===== config.mk =====
export PLATFORM = asap7
export DESIGN_NAME = b06_multi_ctrl
export DESIGN_NICKNAME = d
export VERILOG_FILES = /design/src/rtl/b06_multi_ctrl.sv
export SDC_FILE = /design/constraint.sdc
export NUM_CORES = 1
export LEC_CHECK = 0
export ABC_AREA = 1
export BUFFER_PORTS_ARGS = -buffer_cell BUFx4_ASAP7_75t_R
export CAP_MARGIN = 20
export CORE_ASPECT_RATIO = 1.2
export CORE_MARGIN = 1
export CORE_UTILIZATION = 55
export CORNER = TC
export CTS_BUF_LIST = BUFx16f_ASAP7_75t_R
export DETAILED_ROUTE_END_ITERATION = 12
export PLACE_DENSITY = 0.79
export SYNTH_ARGS = -nofsm -noshare
export SYNTH_HDL_FRONTEND = slang
export SYNTH_SLANG_ARGS = --single-unit
export TNS_END_PERCENT = 5

===== constraint.sdc =====
# times in ps, capacitances in fF
create_clock -name clock -period 690 [get_ports clock]
set_input_delay 34.5 -clock clock [delete_from_list [all_inputs] [get_ports clock]]
set_output_delay 34.5 -clock clock [all_outputs]
set_load 0.5 [all_outputs]

===== src/rtl/b06_multi_ctrl.sv =====
// b06_multi_ctrl: round-robin multi-channel compare/acknowledge controller.
// Define B06_MULTI_CTRL_TIMEOUT_EN to build in the S_COUNT timeout and sticky TMO_ERR flag.
module b06_multi_ctrl #(
  parameter int unsigned NCH       = 4,
  parameter int unsigned CHW       = $clog2(NCH),
  parameter int unsigned TMO_LIMIT = 200
) (
  input  logic           clock,
  input  logic           RESET_G,
  input  logic [NCH-1:0] EQL,
  input  logic           CONT_EQL,
  output logic [CHW-1:0] CC_MUX,
  output logic [1:0]     USCITE,
  output logic           ENABLE_COUNT,
  output logic           ACKOUT,
  output logic           BUSY,
  output logic           TMO_ERR
);

  // Encoding doubles as the USCITE phase code.
  typedef enum logic [1:0] {
    StIdle  = 2'b00,
    StSel   = 2'b01,
    StCount = 2'b10,
    StAck   = 2'b11
  } state_e;

  state_e         state_q;
  logic [CHW-1:0] ch_q;
  logic [CHW-1:0] ptr_q;
  logic [CHW-1:0] ptr_next;
  logic [CHW-1:0] win_idx;
  logic           win_found;
  int unsigned    scan;

  // First requesting channel at or above ptr_q, wrapping past NCH-1.
  always_comb begin
    win_found = 1'b0;
    win_idx   = '0;
    scan      = 0;
    for (int i = 0; i < int'(NCH); i++) begin
      scan = (int'(ptr_q) + i) % NCH;
      if (!win_found && EQL[scan[CHW-1:0]]) begin
        win_found = 1'b1;
        win_idx   = scan[CHW-1:0];
      end
    end
  end

  // NCH need not be a power of two, so wrap explicitly.
  assign ptr_next = (ch_q == CHW'(NCH - 1)) ? '0 : ch_q + 1'b1;

`ifdef B06_MULTI_CTRL_TIMEOUT_EN
  logic [15:0] tcnt_q;
`else
  assign TMO_ERR = 1'b0;
`endif

  always_ff @(posedge clock) begin
    if (RESET_G) begin
      state_q      <= StIdle;
      ch_q         <= '0;
      ptr_q        <= '0;
      CC_MUX       <= '0;
      USCITE       <= 2'b00;
      ENABLE_COUNT <= 1'b0;
      ACKOUT       <= 1'b0;
      BUSY         <= 1'b0;
`ifdef B06_MULTI_CTRL_TIMEOUT_EN
      tcnt_q       <= '0;
      TMO_ERR      <= 1'b0;
`endif
    end else begin
      unique case (state_q)
        StIdle: begin
          if (win_found) begin
            state_q <= StSel;
            ch_q    <= win_idx;
            CC_MUX  <= win_idx;
            USCITE  <= 2'b01;
            BUSY    <= 1'b1;
          end
        end
        StSel: begin
          state_q      <= StCount;
          USCITE       <= 2'b10;
          ENABLE_COUNT <= 1'b1;
`ifdef B06_MULTI_CTRL_TIMEOUT_EN
          tcnt_q       <= '0;
`endif
        end
        StCount: begin
          if (CONT_EQL) begin
            state_q      <= StAck;
            USCITE       <= 2'b11;
            ENABLE_COUNT <= 1'b0;
            ACKOUT       <= 1'b1;
`ifdef B06_MULTI_CTRL_TIMEOUT_EN
          end else if (tcnt_q == 16'(TMO_LIMIT - 1)) begin
            // Abandon this grant; CONT_EQL has priority over this branch.
            state_q      <= StIdle;
            USCITE       <= 2'b00;
            ENABLE_COUNT <= 1'b0;
            BUSY         <= 1'b0;
            TMO_ERR      <= 1'b1;
            ptr_q        <= ptr_next;
          end else begin
            tcnt_q <= tcnt_q + 16'd1;
`endif
          end
        end
        StAck: begin
          if (!EQL[ch_q]) begin
            state_q <= StIdle;
            USCITE  <= 2'b00;
            ACKOUT  <= 1'b0;
            BUSY    <= 1'b0;
            ptr_q   <= ptr_next;
          end
        end
        default: state_q <= StIdle;
      endcase
    end
  end

endmodule


===== asap7_excerpts/config.mk =====
# Excerpt of asap7/config.mk
# A value set with ?= is a default, which the design's own settings replace.
export DONT_USE_CELLS          = *x1p*_ASAP7* *xp*_ASAP7*
export DONT_USE_CELLS          += SDF* ICG*
export IO_PLACER_H             ?= M4
export IO_PLACER_V             ?= M5
export PLACE_DENSITY ?= 0.60
export MIN_ROUTING_LAYER       ?= M2
export MIN_CLK_ROUTING_LAYER   ?= M4
export MAX_ROUTING_LAYER       ?= M7

===== asap7_excerpts/tech.lef =====
# Excerpt of asap7/lef/asap7_tech_1x_201209.lef
LAYER M2
  TYPE ROUTING ;
  DIRECTION HORIZONTAL ;
  WIDTH 0.018 ;
  PITCH 0.045 0.036 ;
END M2
LAYER M3
  TYPE ROUTING ;
  DIRECTION VERTICAL ;
  PITCH 0.036 ;
  WIDTH 0.018 ;
END M3
LAYER M4
  TYPE ROUTING ;
  DIRECTION HORIZONTAL ;
  PITCH 0.048 ;
  WIDTH 0.024 ;
END M4
LAYER M5
  TYPE ROUTING ;
  DIRECTION VERTICAL ;
  PITCH 0.048 ;
  WIDTH 0.024 ;
END M5
LAYER M6
  TYPE ROUTING ;
  DIRECTION HORIZONTAL ;
  PITCH 0.064 ;
  WIDTH 0.032 ;
END M6
LAYER M7
  TYPE ROUTING ;
  DIRECTION VERTICAL ;
  PITCH 0.064 ;
  WIDTH 0.032 ;
  TYPE ROUTING ;
  DIRECTION VERTICAL ;
END M7
# Excerpt of asap7/lef/asap7sc7p5t_28_R_1x_220121a.lef
SITE asap7sc7p5t
  CLASS CORE ;
  SIZE 0.054 BY 0.270 ;
END asap7sc7p5t

===== asap7_excerpts/setRC.tcl =====
# Excerpt of asap7/setRC.tcl
# kohm/um and fF/um, for estimates until the routed wires are extracted.
set_layer_rc -layer M2 -resistance 4.62311E-02 -capacitance 1.84542E-01
set_layer_rc -layer M3 -resistance 3.63251E-02 -capacitance 1.53955E-01
set_layer_rc -layer M4 -resistance 2.03083E-02 -capacitance 1.89434E-01
set_layer_rc -layer M5 -resistance 1.93005E-02 -capacitance 1.71593E-01
set_layer_rc -layer M6 -resistance 1.18619E-02 -capacitance 1.76146E-01
set_layer_rc -layer M7 -resistance 1.25311E-02 -capacitance 1.47030E-01
set_wire_rc -signal -resistance 3.23151E-02 -capacitance 1.73323E-01
set_wire_rc -clock -resistance 5.13971E-02 -capacitance 1.44549E-01

===== asap7_excerpts/cells.lib =====
/* Excerpt of the cell library that the flow read, with its values unchanged. It holds, for a
   selection of cell families, the type with the most total area after synthesis of run 1. It also
   covers part of the worst setup path after synthesis of run 1. Some of that path's arcs have their
   delay table, in full. Units and nominal conditions, the same in each file, are given once. Other
   cells, attributes and tables are omitted. */
/* asap7/lib/NLDM/asap7sc7p5t_AO_RVT_TT_nldm_211120.lib.gz */
library (asap7sc7p5t_AO_RVT_TT_nldm_211120) {
  delay_model : table_lookup;
  capacitive_load_unit (1,ff);
  leakage_power_unit : "1pW";
  time_unit : "1ps";
  voltage_unit : "1V";
  nom_temperature : 25;
  nom_voltage : 0.7;
  operating_conditions (PVT_0P7V_25C) {
    process : 1;
    temperature : 25;
    voltage : 0.7;
  }
  lu_table_template (delay_template_7x7_x1) {
    variable_1 : input_net_transition;
    variable_2 : total_output_net_capacitance;
  }
  cell (AOI21x1_ASAP7_75t_R) {
    area : 0.11664;
    leakage_power () {
      value : 126.959;
    }
    pin (Y) {
      direction : output;
      function : "(!A1 * !B) + (!A2 * !B)";
      max_capacitance : 23.04;
      timing () {
        related_pin : "A1";
        timing_sense : negative_unate;
        timing_type : combinational;
        cell_rise (delay_template_7x7_x1) {
          index_1 ("5, 10, 20, 40, 80, 160, 320");
          index_2 ("0.36, 0.72, 1.44, 2.88, 5.76, 11.52, 23.04");
          values ( \
            "8.22399, 9.76198, 12.7172, 18.4167, 29.631, 51.928, 96.4664", \
            "9.4793, 11.0027, 13.9756, 19.7324, 31.0021, 53.3398, 97.9314", \
            "11.3523, 13.1862, 16.4899, 22.2574, 33.635, 56.0495, 100.545", \
            "14.0244, 16.2676, 20.1967, 27.066, 38.7575, 61.2457, 105.968", \
            "17.652, 20.5983, 25.655, 34.1031, 48.176, 71.9546, 116.575", \
            "22.6712, 26.352, 33.1994, 44.1674, 61.6613, 90.2957, 138.16", \
            "30.0148, 35.0415, 43.6457, 58.3242, 81.2766, 117.094, 175.025" \
          );
        }
      }
    }
    pin (A1) {
      direction : input;
      capacitance : 1.11252;
    }
    pin (A2) {
      direction : input;
      capacitance : 0.963289;
    }
    pin (B) {
      direction : input;
      capacitance : 1.13437;
    }
  }
}
/* asap7/lib/NLDM/asap7sc7p5t_OA_RVT_TT_nldm_211120.lib.gz */
library (asap7sc7p5t_OA_RVT_TT_nldm_211120) {
  cell (OAI21x1_ASAP7_75t_R) {
    area : 0.11664;
    leakage_power () {
      value : 140.085;
    }
    pin (Y) {
      direction : output;
      function : "(!A1 * !A2) + (!B)";
      max_capacitance : 46.08;
    }
    pin (A1) {
      direction : input;
      capacitance : 1.1124;
    }
    pin (A2) {
      direction : input;
      capacitance : 0.952497;
    }
    pin (B) {
      direction : input;
      capacitance : 1.25069;
    }
  }
}
/* asap7/lib/NLDM/asap7sc7p5t_SEQ_RVT_TT_nldm_220123.lib */
library (asap7sc7p5t_SEQ_RVT_TT_nldm_220123) {
  cell (DFFHQNx1_ASAP7_75t_R) {
    area : 0.2916;
    leakage_power () {
      value : 229.737;
    }
    pin (QN) {
      direction : output;
      function : "IQN";
      max_capacitance : 46.08;
    }
    pin (CLK) {
      direction : input;
      capacitance : 0.474736;
    }
    pin (D) {
      direction : input;
      capacitance : 0.558822;
    }
    ff (IQN,IQNN) {
      clocked_on : "CLK";
      next_state : "!D";
    }
  }
}
/* asap7/lib/NLDM/asap7sc7p5t_SIMPLE_RVT_TT_nldm_211120.lib.gz */
library (asap7sc7p5t_SIMPLE_RVT_TT_nldm_211120) {
  lu_table_template (delay_template_7x7_x1) {
    variable_1 : input_net_transition;
    variable_2 : total_output_net_capacitance;
  }
  cell (NAND2x1_ASAP7_75t_R) {
    area : 0.08748;
    leakage_power () {
      value : 91.2355;
    }
    pin (Y) {
      direction : output;
      function : "(!A) + (!B)";
      max_capacitance : 46.08;
    }
    pin (A) {
      direction : input;
      capacitance : 0.990183;
    }
    pin (B) {
      direction : input;
      capacitance : 0.990331;
    }
  }
  cell (NAND2x2_ASAP7_75t_R) {
    area : 0.1458;
    pin (Y) {
      direction : output;
      function : "(!A) + (!B)";
      max_capacitance : 92.16;
      timing () {
        related_pin : "A";
        timing_sense : negative_unate;
        timing_type : combinational;
        cell_rise (delay_template_7x7_x1) {
          index_1 ("5, 10, 20, 40, 80, 160, 320");
          index_2 ("1.44, 2.88, 5.76, 11.52, 23.04, 46.08, 92.16");
          values ( \
            "10.308, 13.3441, 19.0595, 30.568, 53.4593, 99.1586, 190.513", \
            "12.0015, 14.9962, 20.89, 32.3737, 55.2773, 100.898, 192.259", \
            "15.6461, 18.69, 24.5359, 36.0475, 58.9927, 104.532, 195.885", \
            "21.1904, 25.2834, 32.0861, 43.7188, 66.3631, 112.205, 203.298", \
            "28.903, 34.6813, 43.8463, 58.3173, 81.7271, 126.992, 217.873", \
            "40.2223, 47.9293, 60.3941, 80.5302, 110.895, 157.637, 248.58", \
            "56.9282, 67.1518, 84.3181, 111.403, 153.341, 214.891, 310.729" \
          );
        }
      }
    }
    pin (A) {
      direction : input;
      capacitance : 1.92205;
    }
    pin (B) {
      direction : input;
      capacitance : 2.03952;
    }
  }
  cell (NOR2x1_ASAP7_75t_R) {
    area : 0.08748;
    leakage_power () {
      value : 82.0628;
    }
    pin (Y) {
      direction : output;
      function : "(!A * !B)";
      max_capacitance : 46.08;
    }
    pin (A) {
      direction : input;
      capacitance : 1.00136;
    }
    pin (B) {
      direction : input;
      capacitance : 1.01718;
    }
  }
  cell (NOR2x2_ASAP7_75t_R) {
    area : 0.1458;
    pin (Y) {
      direction : output;
      function : "(!A * !B)";
      max_capacitance : 92.16;
      timing () {
        related_pin : "B";
        timing_sense : negative_unate;
        timing_type : combinational;
        cell_rise (delay_template_7x7_x1) {
          index_1 ("5, 10, 20, 40, 80, 160, 320");
          index_2 ("1.44, 2.88, 5.76, 11.52, 23.04, 46.08, 92.16");
          values ( \
            "8.34589, 11.2507, 17.0118, 28.2723, 50.7796, 95.738, 185.601", \
            "9.89096, 12.8734, 18.6496, 29.9308, 52.5435, 97.4514, 187.264", \
            "12.4282, 16.01, 21.7877, 33.1574, 55.6265, 100.49, 190.381", \
            "15.8227, 20.4957, 27.949, 39.6375, 62.1807, 107.256, 196.874", \
            "20.1114, 26.5314, 36.6688, 52.0416, 75.9927, 120.925, 210.315", \
            "25.5267, 34.1195, 47.5992, 68.4126, 100.217, 147.987, 238.288", \
            "32.1251, 43.3743, 61.5303, 89.5269, 132.023, 196.224, 293.337" \
          );
        }
      }
    }
    pin (A) {
      direction : input;
      capacitance : 1.93079;
    }
    pin (B) {
      direction : input;
      capacitance : 2.05083;
    }
  }
}

* Word level (Yosys, flattened, before mapping) *
Index checks and enable logic that the tools add are counted.

word-level totals
  register bits after elaboration = 9
  input port bits = 7
  output and inout bits = 8

operators by class
  add/subtract/negate cells = 4
  magnitude comparators = 5
  eq/ne operators = 7
  muxes and demuxes = 30
  bitwise operators = 1
  reduce and logical (&&, ||, !) cells = 16

operators by type and width
  operator                                                               count
  2-bit two-way mux                                                      8
  2-bit by 3-bit < comparator with 1-bit output (second input constant)  5
  1-bit two-way mux                                                      13
  1-bit binary-select mux with 2-bit select                              5
  3-bit AND reduction                                                    3
  2-bit case mux with 4 select lines                                     1
  2-bit == test (second input constant)                                  3
  2-bit != test (second input constant)                                  3
  1-bit case mux with 2 select lines                                     3
  2-bit AND reduction                                                    3
  2-bit nonzero test                                                     3
  2-bit by 1-bit adder with 2-bit output (second input constant)         2
  2-bit adder (second input constant)                                    2
  1-bit logical AND                                                      3
  1-bit logical NOT                                                      3
  2-bit by 1-bit == test with 1-bit output (second input constant)       1
  2-bit logical NOT                                                      1
  1-bit NOT                                                              1

* Depth between registers and ports, before layout *
Gate-level depths: netlist of run 1.

  depth after elaboration = 14
  gate-level depth with buffers = 8
  mapped depth without buffers = 8

* Worst setup path before layout of run 1 *
OpenSTA, ideal clock, no wires.

  kind = register -> register
  from = reg ptr_q[0]
  to = reg ch_q[1]
  setup time = 20.7 ps
  arrival time = 216.4 ps
  required time = 669.3 ps
  path slack = 452.9 ps
  cell stages (with the launch flop) = 9
  cell sequence = DFFHQNx1 -> BUFx12f -> XOR2x1 -> OAI21x1 -> NAND2x2 -> INVx2 -> NOR2x2 -> AOI21x1 -> AOI21x1

between the ends
  longest elaborated chain between the ends = 13
  elaborated cells between the ends (all ways) = 26
  those cells by class = 3 x add/sub; 16 x mux; 7 x reduce/logical

ends and longest elaborated chain
  what                                                                             line  source
  from (decl)                                                                      30    logic [CHW-1:0] ptr_q;
  from (signal assigned)                                                           118   ptr_q <= ptr_next;
  branches (longest 13 deep; another with 2-bit by 1-bit adder with 2-bit output)  n/a
  to (signal assigned)                                                             78    ch_q <= win_idx;
  to (decl)                                                                        29    logic [CHW-1:0] ch_q;

Parallel ways; which one is timed is not known. The select of a mux whose other input is x is not followed.
A chain may end at the register's enable or synchronous reset.

* Worst setup path after layout of run 1 *
  from = reg ptr_q[0]
  to = reg ch_q[0]

The elaborated chain is that of the path after synthesis.

* The excerpt's cells in the synthesized netlist of run 1 *
cells by type
  cell              count  area of all instances (um^2)
  DFFHQNx1          9      2.624
  NOR2x1            21     1.837
  NAND2x1           14     1.225
  OAI21x1           10     1.166
  AOI21x1           7      0.816
  NAND2x2           2      0.292
  NOR2x2            2      0.292
  other types (15)  41     3.718
  all cells         106    11.970

* Worst setup path after synthesis of run 1, arc by arc *
OpenSTA, ideal clock, no wires.

start of the path
  kind = register -> register
  clock arrival at the launching flip-flop = 0.0 ps

arc by arc
  cell      pins       edge in and out  slew at the input (ps)  output load (fF)  cell delay (ps)  arrival at the output (ps)
  DFFHQNx1  CLK to QN  rise to rise     0.0                     5.47              69.9             69.9
  BUFx12f   A to Y     rise to rise     58.3                    10.27             30.2             100.2
  XOR2x1    B to Y     rise to rise     14.5                    3.20              30.6             130.8
  OAI21x1   B to Y     rise to fall     40.7                    1.85              21.1             151.9
  NAND2x2   A to Y     fall to rise     24.0                    2.31              18.7             170.6
  INVx2     A to Y     rise to fall     20.1                    2.04              11.0             181.6
  NOR2x2    B to Y     fall to rise     11.6                    2.08              11.7             193.3
  AOI21x1   A2 to Y    rise to fall     15.5                    1.11              11.3             204.6
  AOI21x1   A1 to Y    fall to rise     16.9                    0.56              11.7             216.4

end of the path
  arrival time = 216.4 ps
  required time = 669.3 ps
  path slack = 452.9 ps

==> metrics.md, run 1 <==
| Metric | Value |
|---|---|
| Crit path time final | `294 ps` |
| CP Launch Type | `flip-flop` |
| DRT iter0 DRCs | `6` |
| Crit-path slowest cell | `DFFHQNx1` |
| Clk Tree Root Cell | `BUFx16f` |
| Ys flop type | `DFFHQNx1` |
| Hold buffer count at CTS | `0` |
| Avg Cell Area, Syn | `0.113 µm²` |
| RSZ-0062 raised after global routing | `false` |
| FILL cells | `109` |
| Total Neg Setup Slack | `0 ps` |
| Post-CTS Setup Bufs | `0` |
| Maximum vdd drop | `0.00250 V` |
| WL M3 | `107 µm` |
| CTS Sinks | `9` |
| Vias/cell | `5.46` |
| Die area | `44.5 µm²` |
| CTS Buffer Depth | `2` |
| Most numerous cell in the Yosys netlist | `NOR2x1` |
| P&R area growth vs syn | `24.8%` |
| Register area share after synthesis | `0.219` |
| Initial Util | `0.585` |
| Worst-Skew Late Latency | `roughly 34 ps` |
| Placer Congestion | `0.492` |
| CP max FO | `13` |
| Total Wirelength | `194 µm` |
| First-pass GRT wire length | `between 300 and 400 µm` |
| Cells after synthesis | `106` |
| GRT overflow | `0` |
| Routed len/inst | `1.24 µm` |
| Top cells by area, synth | `DFFHQNx1, NOR2x1, NAND2x1` |
| WL M4 | `7 µm` |
| Largest net degree at the start of global routing | `14` |
| WS Path Type | `flip-flop to flip-flop` |
| Final setup vio count | `0` |
| Fin nets | `about 130` |
| Number of port buffers | `13` |
| Syn. warnings | `1` |
| CP required | `710 ps` |
| Max cap viols | `0` |
| Cell taking the most area after synthesis | `DFFHQNx1` |
| Vias | `851` |
| Tot Pwr | `0.0000869 W` |
| Residual DRC | `0` |
| I/O pin count | `15` |
| Simple-gate share of the synthesized area | `0.361` |
| XOR/XNOR Fraction of Synth Area | `0.0414` |
| Layout cell share with drive strength beyond 1 | `0.258` |
| Worst path arrival time | `roughly 310 ps` |
| Die Span Y | `7.11 µm` |
| Period utilization | `0.427` |
| N_diodes | `0` |
| Row count | `18` |
| Largest family of logic cells by synthesized area | `simple AND/OR/NAND/NOR gates` |
| Hold WC Path Type | `input pin to flip-flop` |
| Critical Path Most Common Cell | `NOR2x1` |
| Syn Nets | `113` |
| Drt first pass iters | `2` |
| Synth Register Bits | `9` |
| Resized Gates After CTS | `0` |
| Vias in the first global route | `between 800 and 900` |
| CP Capture Type | `flip-flop` |
| Leak | `12.2 nW` |
| Buf/Inv on CP | `1` |
| Die W | `about 6.3 µm` |
| Layout Skew | `1.06 ps` |
| Adder-Cell Fraction of Synth Area | `0` |
| CP Cell Sequence | `INVx2 -> NOR2x1 -> NOR2x1 -> NOR2x1 -> OAI21x1 -> NAND2x1 -> OAI21x1 -> AOI21x1` |
| H-tree Lvls | `1` |
| Asr flop ratio synth | `0` |
| Tightest Pin Transition | `140 ps` |
| Number of distinct standard cells referenced by the synthesized netlist | `22` |
| Synthesized area | `12.0 µm²` |
| Synth top area share | `0.219` |
| Post-synthesis compound-gate area fraction | `0.279` |
| Status | `finished clean` |
| Core Region | `20.5 µm²` |
| Hold Slack | `24.4 ps` |
| Post-DRT Antenna Nets | `0` |
| Clock slew at reported path FFs | `8 ps` |
| Fin. max-slew vios | `0` |
| DRT M2 WL | `70 µm` |
| Max stage delay on crit path | `~110 ps` |
| GRT Util Overall | `0.0622` |
| Fin. Hold Viols | `0` |
| Num CTS Buffers | `3` |
| Post-DP HPWL | `around 170 µm` |
| Crit path max-delay family | `flip-flops` |
| CTS tree | `built` |
| Top cells by count, synth | `NOR2x1, NAND2x1, INVx1` |
| Fmax | `roughly 3.4 GHz` |
| Max-slew headroom | `0.563` |
| PwrDens | `5810 nW/µm²` |
cell type report:
class	instances	area (µm²)	area share
multi-input combinational	77	8.15	0.545
sequential	9	2.62	0.176
inverter	16	0.744	0.0498
tie	1	0.0437	0.00293
timing repair buffer	13	1.33	0.0888
clock buffer	3	0.962	0.0644
clock inverter	1	0.0437	0.00293
tap	36	1.05	0.0702
power by group:
group	switching, W	internal [W]
Combinational	0.0000146	0.0000123
Clock	0.00000810	0.0000302
Sequential	0.00000261	0.0000190
cells in the final DEF (no fill, tap or decap):
| master | n |
|---|---|
| AO21x1 | 5 |
| TIELOx1 | 1 |
| BUFx16f | 3 |
| AND2x2 | 3 |
| OAI21x1 | 10 |
| NAND2x1 | 14 |
| OA21x2 | 3 |
| NOR3x1 | 2 |
| XOR2x1 | 1 |
| AOI22x1 | 1 |
| NOR2x1 | 21 |
| OAI22x1 | 2 |
| DFFHQNx1 | 9 |
| NOR2x2 | 2 |
| AOI211x1 | 1 |
| AND3x1 | 1 |
| BUFx4 | 13 |
| INVx2 | 3 |
| AOI21x1 | 7 |
| INVx1 | 14 |
| NAND2x2 | 2 |
| XNOR2x2 | 2 |
kinds of logic after synthesis:
group                     count (synthesis)
buffers and inverters                    19
xor gates and xnor gates                  3
other                                     1
DFF                                       9
AOI/OAI and AO/OA                        29
and+or+nand+nor                          45
path summary, 6_finish.rpt:
kind,start,endpoint,slack (ps),cells after the start
worst max-delay path,ptr_q[0],ch_q[0],396,8
worst min-delay path,RESET_G,ptr_q[1],24,2
worst max register to register,ptr_q[0],ch_q[0],396,8
worst min register to register,ACKOUT,ACKOUT,69,2
per-stage QoR:
step                utilization  cells  worst slack [ps]  cell area, µm²
CTS                       0.730    156               395            14.9
detailed placement        0.681    152               391            13.9
finish                    0.730    156               396            14.9
global route              0.730    156               384            14.9
floorplan                     -    106               453            12.0
global placement          0.681    152               396            13.9
routing by layer:
layer	track usage	share of wire	up-vias
M1	-	-	358
M2	0.123	0.36	453
M3	0.135	0.55	28
M4	0.00613	0.036	12
M5	0.0350	0.041	0
M6	0	0	0
M7	0	0	-
registers in the layout, indices dropped and copies added (netlist names):
signal and cells:
ACKOUT 1, ptr_q 2, ENABLE_COUNT 1, BUSY 1
ch_q 2, state_q 2
No activity file was read; power rests on OpenSTA's default activity.
==> inputs of run 2 (changes only) <==
Settings changed: ABC_AREA 1 to 0, CORE_AREA set to 1 1 5.1 5.3, CORE_ASPECT_RATIO 1.2 to unset, CORE_MARGIN 1 to unset, CORE_UTILIZATION 55 to unset, DIE_AREA set to 0 0 6.1 6.3, PLACE_DENSITY 0.79 to 0.76.
Clock period 690 ps to 283 ps, I/O delays scaled along.
==> run 2 against run 1 <==
- sequential power increased by 140%
- sequential share of layout area increased by 6.3 points
- cell count decreased by 27%
- combinational power increased by 35%
- critical endpoint is now ptr_q[1]
==> metrics.md, run 2 <==
| Metric | Value |
|---|---|
| WL M4 | `15 µm (+110%)` |
| Reg2Reg Setup Slack | `68 ps (-328 ps)` |
| CTS Sinks | `9 (unchanged)` |
| Most numerous cell in the Yosys netlist | `INVx1` |
| Num CTS Buffers | `3 (unchanged)` |
| RR Endpoint | `ptr_q[1]` |
| WS Path Type | `flip-flop to flip-flop` |
| DRT M2 WL | `57 µm (-19%)` |
| Tightest Pin Transition | `74.5 ps (-65.4 ps)` |
| Switching power | `0.0000407 W (+61%)` |
| Clock slew at reported path FFs | `8 ps (about the same)` |
| DRT iter0 DRCs | `33 (+27)` |
| GRT Util Overall | `0.0564 (-0.00575)` |
| Vias/cell | `5.76 (+5.6%)` |
| Synthesized area | `8.22 µm² (-31%)` |
| Residual DRC | `0 (unchanged)` |
| Core Region | `16.4 µm² (-20%)` |
| Number of distinct standard cells referenced by the synthesized netlist | `21 (-4.5%)` |
| Crit path time final | `215 ps (-79.2 ps)` |
| Hold WC Path Type | `input pin to flip-flop` |
| Register area share after synthesis | `0.319 (+0.0999)` |
| Fin. Hold Viols | `0 (unchanged)` |
| Ys flop type | `DFFHQNx1` |
| Resized Gates After CTS | `0 (unchanged)` |
| WHS Path Cells | `3 (+1)` |
| Post-DRT Antenna Nets | `0 (unchanged)` |
| Syn. warnings | `1 (unchanged)` |
| First-pass GRT wire length | `265 µm (-23%)` |
| RSZ-0062 raised after global routing | `false` |
| Placed insts | `109 (-28%)` |
| CP Launch Type | `flip-flop` |
| Cell taking the most area after synthesis | `DFFHQNx1` |
| Syn Nets | `77 (-32%)` |
| Synth Register Bits | `9 (unchanged)` |
| H-tree Lvls | `1 (unchanged)` |
| Drt first pass iters | `3 (+1)` |
| Total Neg Setup Slack | `0 ps (unchanged)` |
| P&R area growth vs syn | `33.7%` |
| N_diodes | `0 (unchanged)` |
| I/O pin count | `15 (unchanged)` |
| Top cells by area, synth | `DFFHQNx1, OA211x2, AO221x1` |
| Sequential power share | `0.282 (+0.033)` |
| CTS Buffer Depth | `2 (unchanged)` |
| Row count | `15 (-3)` |
| CP required | `312 ps (-398 ps)` |
| Dpl ws | `68.8 ps (-322 ps)` |
| GRT overflow | `0 (unchanged)` |
| Vias | `657 (-23%)` |
| Fmax | `4.65 GHz (+37%)` |
| PwrDens | `16500 nW/µm² (+180%)` |
| Clk pwr share | `0.518 (+0.077)` |
| Final setup vio count | `0 (unchanged)` |
| Max cap viols | `0 (unchanged)` |
| Finished Layout Cells | `114 (-27%)` |
| Crit path from | `ch_q[0]` |
| FILL cells | `85 (-22%)` |
| Max-slew headroom | `0.767 (+0.204)` |
| Asr flop ratio synth | `0 (unchanged)` |
| CP max FO | `7 (-6)` |
| R2R depth | `5 (-3)` |
| Initial Util | `0.501 (-0.0834)` |
| Largest net degree at the start of global routing | `11 (-3)` |
| Period utilization | `0.760 (+0.334)` |
| Fin. max-slew vios | `0 (unchanged)` |
| Leak | `9.71 nW (-20%)` |
| Die Span Y | `6.30 µm (-11%)` |
| Status | `finished clean` |
| Worst path arrival time | `244 ps (-70 ps)` |
| Synth top area share | `0.319 (+0.0999)` |
| Top cells by count, synth | `INVx1, DFFHQNx1, OA211x2` |
| Finished Core Util | `0.670 (-0.0598)` |
| Routed len/inst | `1.34 µm (+7.9%)` |
| Maximum vdd drop | `0.00376 V (+50%)` |
| Layout cell share with drive strength beyond 1 | `0.405 (+0.146)` |
| Worst-Skew Late Latency | `35 ps (about the same)` |
| CP Capture Type | `flip-flop` |
| Final instance area | `11.0 µm² (-26%)` |
| Die W | `6.10 µm (-2.5%)` |
| Fin nets | `92 (-28%)` |
| Vias in the first global route | `667 (-22%)` |
| Highest-count cells in the layout ignoring fill and taps | `INVx1, BUFx4, DFFHQNx1` |
| Post-DP HPWL | `117 µm (-31%)` |
| Die area | `38.4 µm² (-14%)` |
| Int Power | `0.000141 W (+130%)` |
| Worst Hold Path EP | `state_q[0]` |
| Switching share of total power | `0.225 (-0.0671)` |
| Commonest non-fill, non-tap cell in the layout | `INVx1` |
| WL M3 | `70 µm (-35%)` |
| Cells after synthesis | `70 (-34%)` |
| Hold path start | `RESET_G` |
| Top Registers | `ch_q: 2 flops, ptr_q: 2 flops, state_q: 2 flops` |
| Total Wirelength | `153 µm (-21%)` |
| Number of port buffers | `13 (unchanged)` |
| Setup ws final | `67.9 ps (-328 ps)` |
| Placer Congestion | `0.492 (about the same)` |
| Layout Skew | `1.03 ps (-0.0289 ps)` |
| Avg Cell Area, Syn | `0.117 µm² (+4.0%)` |
| Logic pwr share | `0.201 (-0.109)` |
| Reg2reg start | `ch_q[0]` |
| Clk Tree Root Cell | `BUFx16f` |
| CTS tree | `built` |
| Post-DP Area | `9.91 µm² (-29%)` |
run 2: cell type report:
class	count	area, µm²	area share
Clock inverter	1	0.0437	0.00398
Clock buffer	3	0.962	0.0875
Inverter	15	0.685	0.0623
Timing Repair Buffer	14	1.40	0.127
Tap cell	30	0.875	0.0796
Tie cell	1	0.0437	0.00398
Multi-Input combinational cell	41	4.36	0.397
Sequential cell	9	2.62	0.239
run 2: kinds of logic (layout without fill, tap and decap cells):
| kind of cell | Yosys count | count (layout) | share of synthesized area |
|---|---|---|---|
| XOR/XNOR | 1 | 1 | 0.0195 |
| AO/OA/AOI/OAI | 23 | 23 | 0.321 |
| AND/OR/NAND/NOR | 17 | 17 | 0.190 |
| flip-flops | 9 | 9 | 0.319 |
| other | 1 | 1 | 0.00532 |
| buffers and inverters | 19 | 33 | 0.145 |
run 2: worst max-delay path by stage:
| stage | end | slack (ps) | cells past startpoint |
|---|---|---|---|
| 2_1_floorplan | ptr_q[1] | 84 | 5 |
| 3_3_place_gp | ptr_q[1] | 69 | 4 |
| 3_5_place_dp | ptr_q[1] | 69 | 4 |
| 4_1_cts | ptr_q[0] | 68 | 5 |
| 5_1_grt | ptr_q[1] | 61 | 5 |
| 6_report | ptr_q[1] | 68 | 5 |
run 2: through the flow:
step / hold slack [ps] / total power, W
4_1_cts: 14.4 / 0.000182
6_report: 14.5 / 0.000181
3_3_place_gp: 36.6 / 0.0000880
3_5_place_dp: 36.0 / 0.0000879
2_1_floorplan: 8.86 / 0.0000790
5_1_grt: 15.7 / 0.000186
run 2: layer usage:
metal  share of wire  up-vias  track usage
M1                 -      266            -
M2              0.37      343        0.115
M3              0.46       35       0.0960
M4             0.098       13       0.0264
M5             0.072        0       0.0435
M6                 0        0            0
M7                 0        -            0
run 2: critical path: stages (launching register included):
cell      delay, ps
DFFHQNx1         74
NAND2x1          14
OA211x2          39
OAI21x1          32
NAND2x1          13
OA211x2          36
run 2: repair_timing:
action / 4_1_cts / 5_1_grt
hold buffers: 1 / 0
endpoints found under the hold margin: 1 / 0
setup buffers: 0 / 0
run 2: power by group through the flow:
stage	clock network, W	registers (W)	logic (W)
2_1_floorplan	0	0.0000491	0.0000300
3_3_place_gp	0	0.0000517	0.0000363
3_5_place_dp	0	0.0000517	0.0000362
4_1_cts	0.0000944	0.0000511	0.0000366
5_1_grt	0.0000959	0.0000516	0.0000383
6_report	0.0000939	0.0000511	0.0000364
==> inputs of run 3 (changes only) <==
Settings changed: CORE_AREA 1 1 5.1 5.3 to unset, CORE_MARGIN set to 1, CORE_UTILIZATION set to 47, DIE_AREA 0 0 6.1 6.3 to unset, PLACE_DENSITY 0.76 to 0.75.
Clock period 283 ps to 188 ps, I/O delays scaled along.
==> run 3 against run 2 <==
- the run now ends with negative setup slack unresolved
- critical path depth did not move
- routed wire length rose by 9.2%
- sequential power rose by 46%
- register-to-register slack got worse by 85 ps
- worst hold slack got worse by 5.1 ps
- utilization rose by 4.5 points
- global-route usage rose by 0.87 points
- via count rose by 8.8%
- non-clock buffer count rose by 10
- worst setup slack got worse by 85 ps
- clock-buffer cell count did not move
- clock skew rose by 0.19 ps
- largest cell class unchanged
- highest routed layer unchanged
==> metrics.md, run 3 (synthesized netlist as in run 2, its figures left out) <==
| Metric | Value |
|---|---|
| Status | `finished with violations` |
| Failing checks | `negative setup slack` |
| GRT overflow | `0 (unchanged)` |
| Max cap viols | `0 (unchanged)` |
| N_diodes | `0 (unchanged)` |
| Post-DP Area | `10.5 µm² (+6.2%)` |
| CTS tree | `built` |
| Setup ws final | `-16.6 ps (-84.5 ps)` |
| Max-slew headroom | `0.832 (+0.0654)` |
| Worst-Skew Late Latency | `35 ps (about the same)` |
| Register Area | `2.62 µm² (unchanged)` |
| PwrDens | `23800 nW/µm² (+44%)` |
| M3 Usage GRT | `0.112 (+0.0155)` |
| Die Span Y | `6.18 µm (-1.9%)` |
| Layout Skew | `1.22 ps (+0.188 ps)` |
| Finished Layout Cells | `124 (+8.8%)` |
| Post-DP HPWL | `128 µm (+9.2%)` |
| Clk pwr share | `0.502 (-0.016)` |
| M2 GRT Util | `0.142 (+0.0270)` |
| Layout cell share with drive strength beyond 1 | `0.479 (+0.0740)` |
| Die W | `6.18 µm (+1.3%)` |
| Largest net degree at the start of global routing | `9 (-2)` |
| Vias | `715 (+8.8%)` |
| Switching power | `0.0000639 W (+57%)` |
| Crit path time final | `205 ps (-10.5 ps)` |
| FILL cells | `86 (+1.2%)` |
| Num CTS Buffers | `3 (unchanged)` |
| Hold WC Path Type | `input pin to flip-flop` |
| Placer Congestion | `0.492 (about the same)` |
| WS Path Type | `flip-flop to flip-flop` |
| Clock slew at reported path FFs | `8 ps (about the same)` |
| DRT iter0 DRCs | `10 (-70%)` |
| First-pass GRT wire length | `285 µm (+7.5%)` |
| Clk Tree Root Cell | `BUFx16f` |
| Vias in the first global route | `686 (+2.8%)` |
| Resized Gates After CTS | `0 (unchanged)` |
| Switching share of total power | `0.226 (+0.00173)` |
| Tot Pwr | `0.000283 W (+56%)` |
| Final instance area | `11.9 µm² (+8.1%)` |
| Fin. max-slew vios | `0 (unchanged)` |
| Multi-input logic area | `4.36 µm² (unchanged)` |
| Fin. Hold Viols | `0 (unchanged)` |
| CP Capture Type | `flip-flop` |
| Leak | `11.5 nW (+18%)` |
| Highest-count cells in the layout ignoring fill and taps | `INVx1, BUFx4, BUFx3` |
| GR Util M4 | `0.0328 (+0.00641)` |
| Initial Util | `0.495 (-0.00661)` |
| Period utilization | `1.09 (+0.328)` |
| P&R area growth vs syn | `44.5%` |
| Tightest Pin Transition | `53.6 ps (-20.9 ps)` |
| Fin nets | `102 (+11%)` |
| CTS Buffer Depth | `2 (unchanged)` |
| Sequential power share | `0.265 (-0.017)` |
| Maximum vdd drop | `0.0104 V (+180%)` |
| Core Region | `16.6 µm² (+1.3%)` |
| Int Power | `0.000219 W (+55%)` |
| CP Launch Type | `flip-flop` |
| Die area | `38.2 µm² (-0.55%)` |
| Busiest grt layer | `M2` |
| Number of port buffers | `13 (unchanged)` |
| Post-DRT Antenna Nets | `0 (unchanged)` |
| Fmax | `4.89 GHz (+5.1%)` |
| Total Wirelength | `167 µm (+9.2%)` |
| Final setup vio count | `7 (+7)` |
| Residual DRC | `0 (unchanged)` |
| Routed len/inst | `1.35 µm (+0.35%)` |
| H-tree Lvls | `1 (unchanged)` |
| Placed insts | `116 (+6.4%)` |
| Worst path arrival time | `235 ps (-9 ps)` |
| Logic pwr share | `0.233 (+0.032)` |
| Row count | `15 (unchanged)` |
| CP max FO | `7 (unchanged)` |
| Vias/cell | `5.77 (about the same)` |
| RSZ-0062 raised after global routing | `true` |
| CP required | `218 ps (-94 ps)` |
| Drt first pass iters | `4 (+1)` |
| Total Neg Setup Slack | `-80.3 ps (-80.3 ps)` |
| Top Registers | `ch_q: 2 flops, ptr_q: 2 flops, state_q: 2 flops` |
| GRT Util Overall | `0.0651 (+0.00873)` |
| I/O pin count | `15 (unchanged)` |
| CTS Sinks | `9 (unchanged)` |
run 3: changes by cell type in the layout (fill, tap and decap cells not counted), sizes merged:
| cell | previous run | this run |
|---|---|---|
| BUF | 17 | 27 |
run 3: area by class of cell:
cell class              count  area share
inverters                  15      0.0577
flip-flops and latches      9       0.221
clock inverters             1     0.00491
multi-input cells          41       0.367
repair buffers             24       0.191
clock buffers               3      0.0810
tie cells                   1     0.00368
well taps                  30      0.0736
run 3: stage by stage:
step | hold WS [ps] | util | worst slack [ps]
2_1_floorplan | 4.11 | - | -11.0
3_3_place_gp | 30.8 | 0.633 | -14.7
3_5_place_dp | 31.2 | 0.633 | -19.5
4_1_cts | 9.08 | 0.715 | -16.8
5_1_grt | 10.1 | 0.715 | -22.3
6_report | 9.42 | 0.715 | -16.6
run 3: worst paths after layout:
kind / slack, ps / cells past startpoint / to / from
max: -17 / 5 / ptr_q[0] / ch_q[0]
min: 9 / 3 / state_q[0] / RESET_G
max reg2reg: -17 / 5 / ptr_q[0] / ch_q[0]
min reg2reg: 79 / 2 / ENABLE_COUNT / ENABLE_COUNT
run 3: what timing repair did:
action	4_1_cts	5_1_grt
endpoints found under the setup margin	7	8
hold buffers	1	0
pin swaps	5	2
hold endpoints to repair	2	0
setup buffers	3	0
run 3: power by group through the flow:
stage	registers, W	clock network (W)	logic [W]
2_1_floorplan	0.0000739	0	0.0000451
3_3_place_gp	0.0000760	0	0.0000628
3_5_place_dp	0.0000760	0	0.0000631
4_1_cts	0.0000748	0.000143	0.0000659
5_1_grt	0.0000755	0.000145	0.0000689
6_report	0.0000748	0.000142	0.0000658
run 3: per-layer routing:
layer | vias up | wire length (µm)
M1 | 286 | -
M2 | 357 | 58
M3 | 59 | 75
M4 | 13 | 24
M5 | 0 | 8
M6 | 0 | 0
M7 | - | 0
run 3: worst max-delay path, stage by stage, from the launching register on:
cell	delay, ps
DFFHQNx1	68
NAND2x1	13
OA211x2	38
OAI21x1	30
NAND2x1	14
OA211x2	36
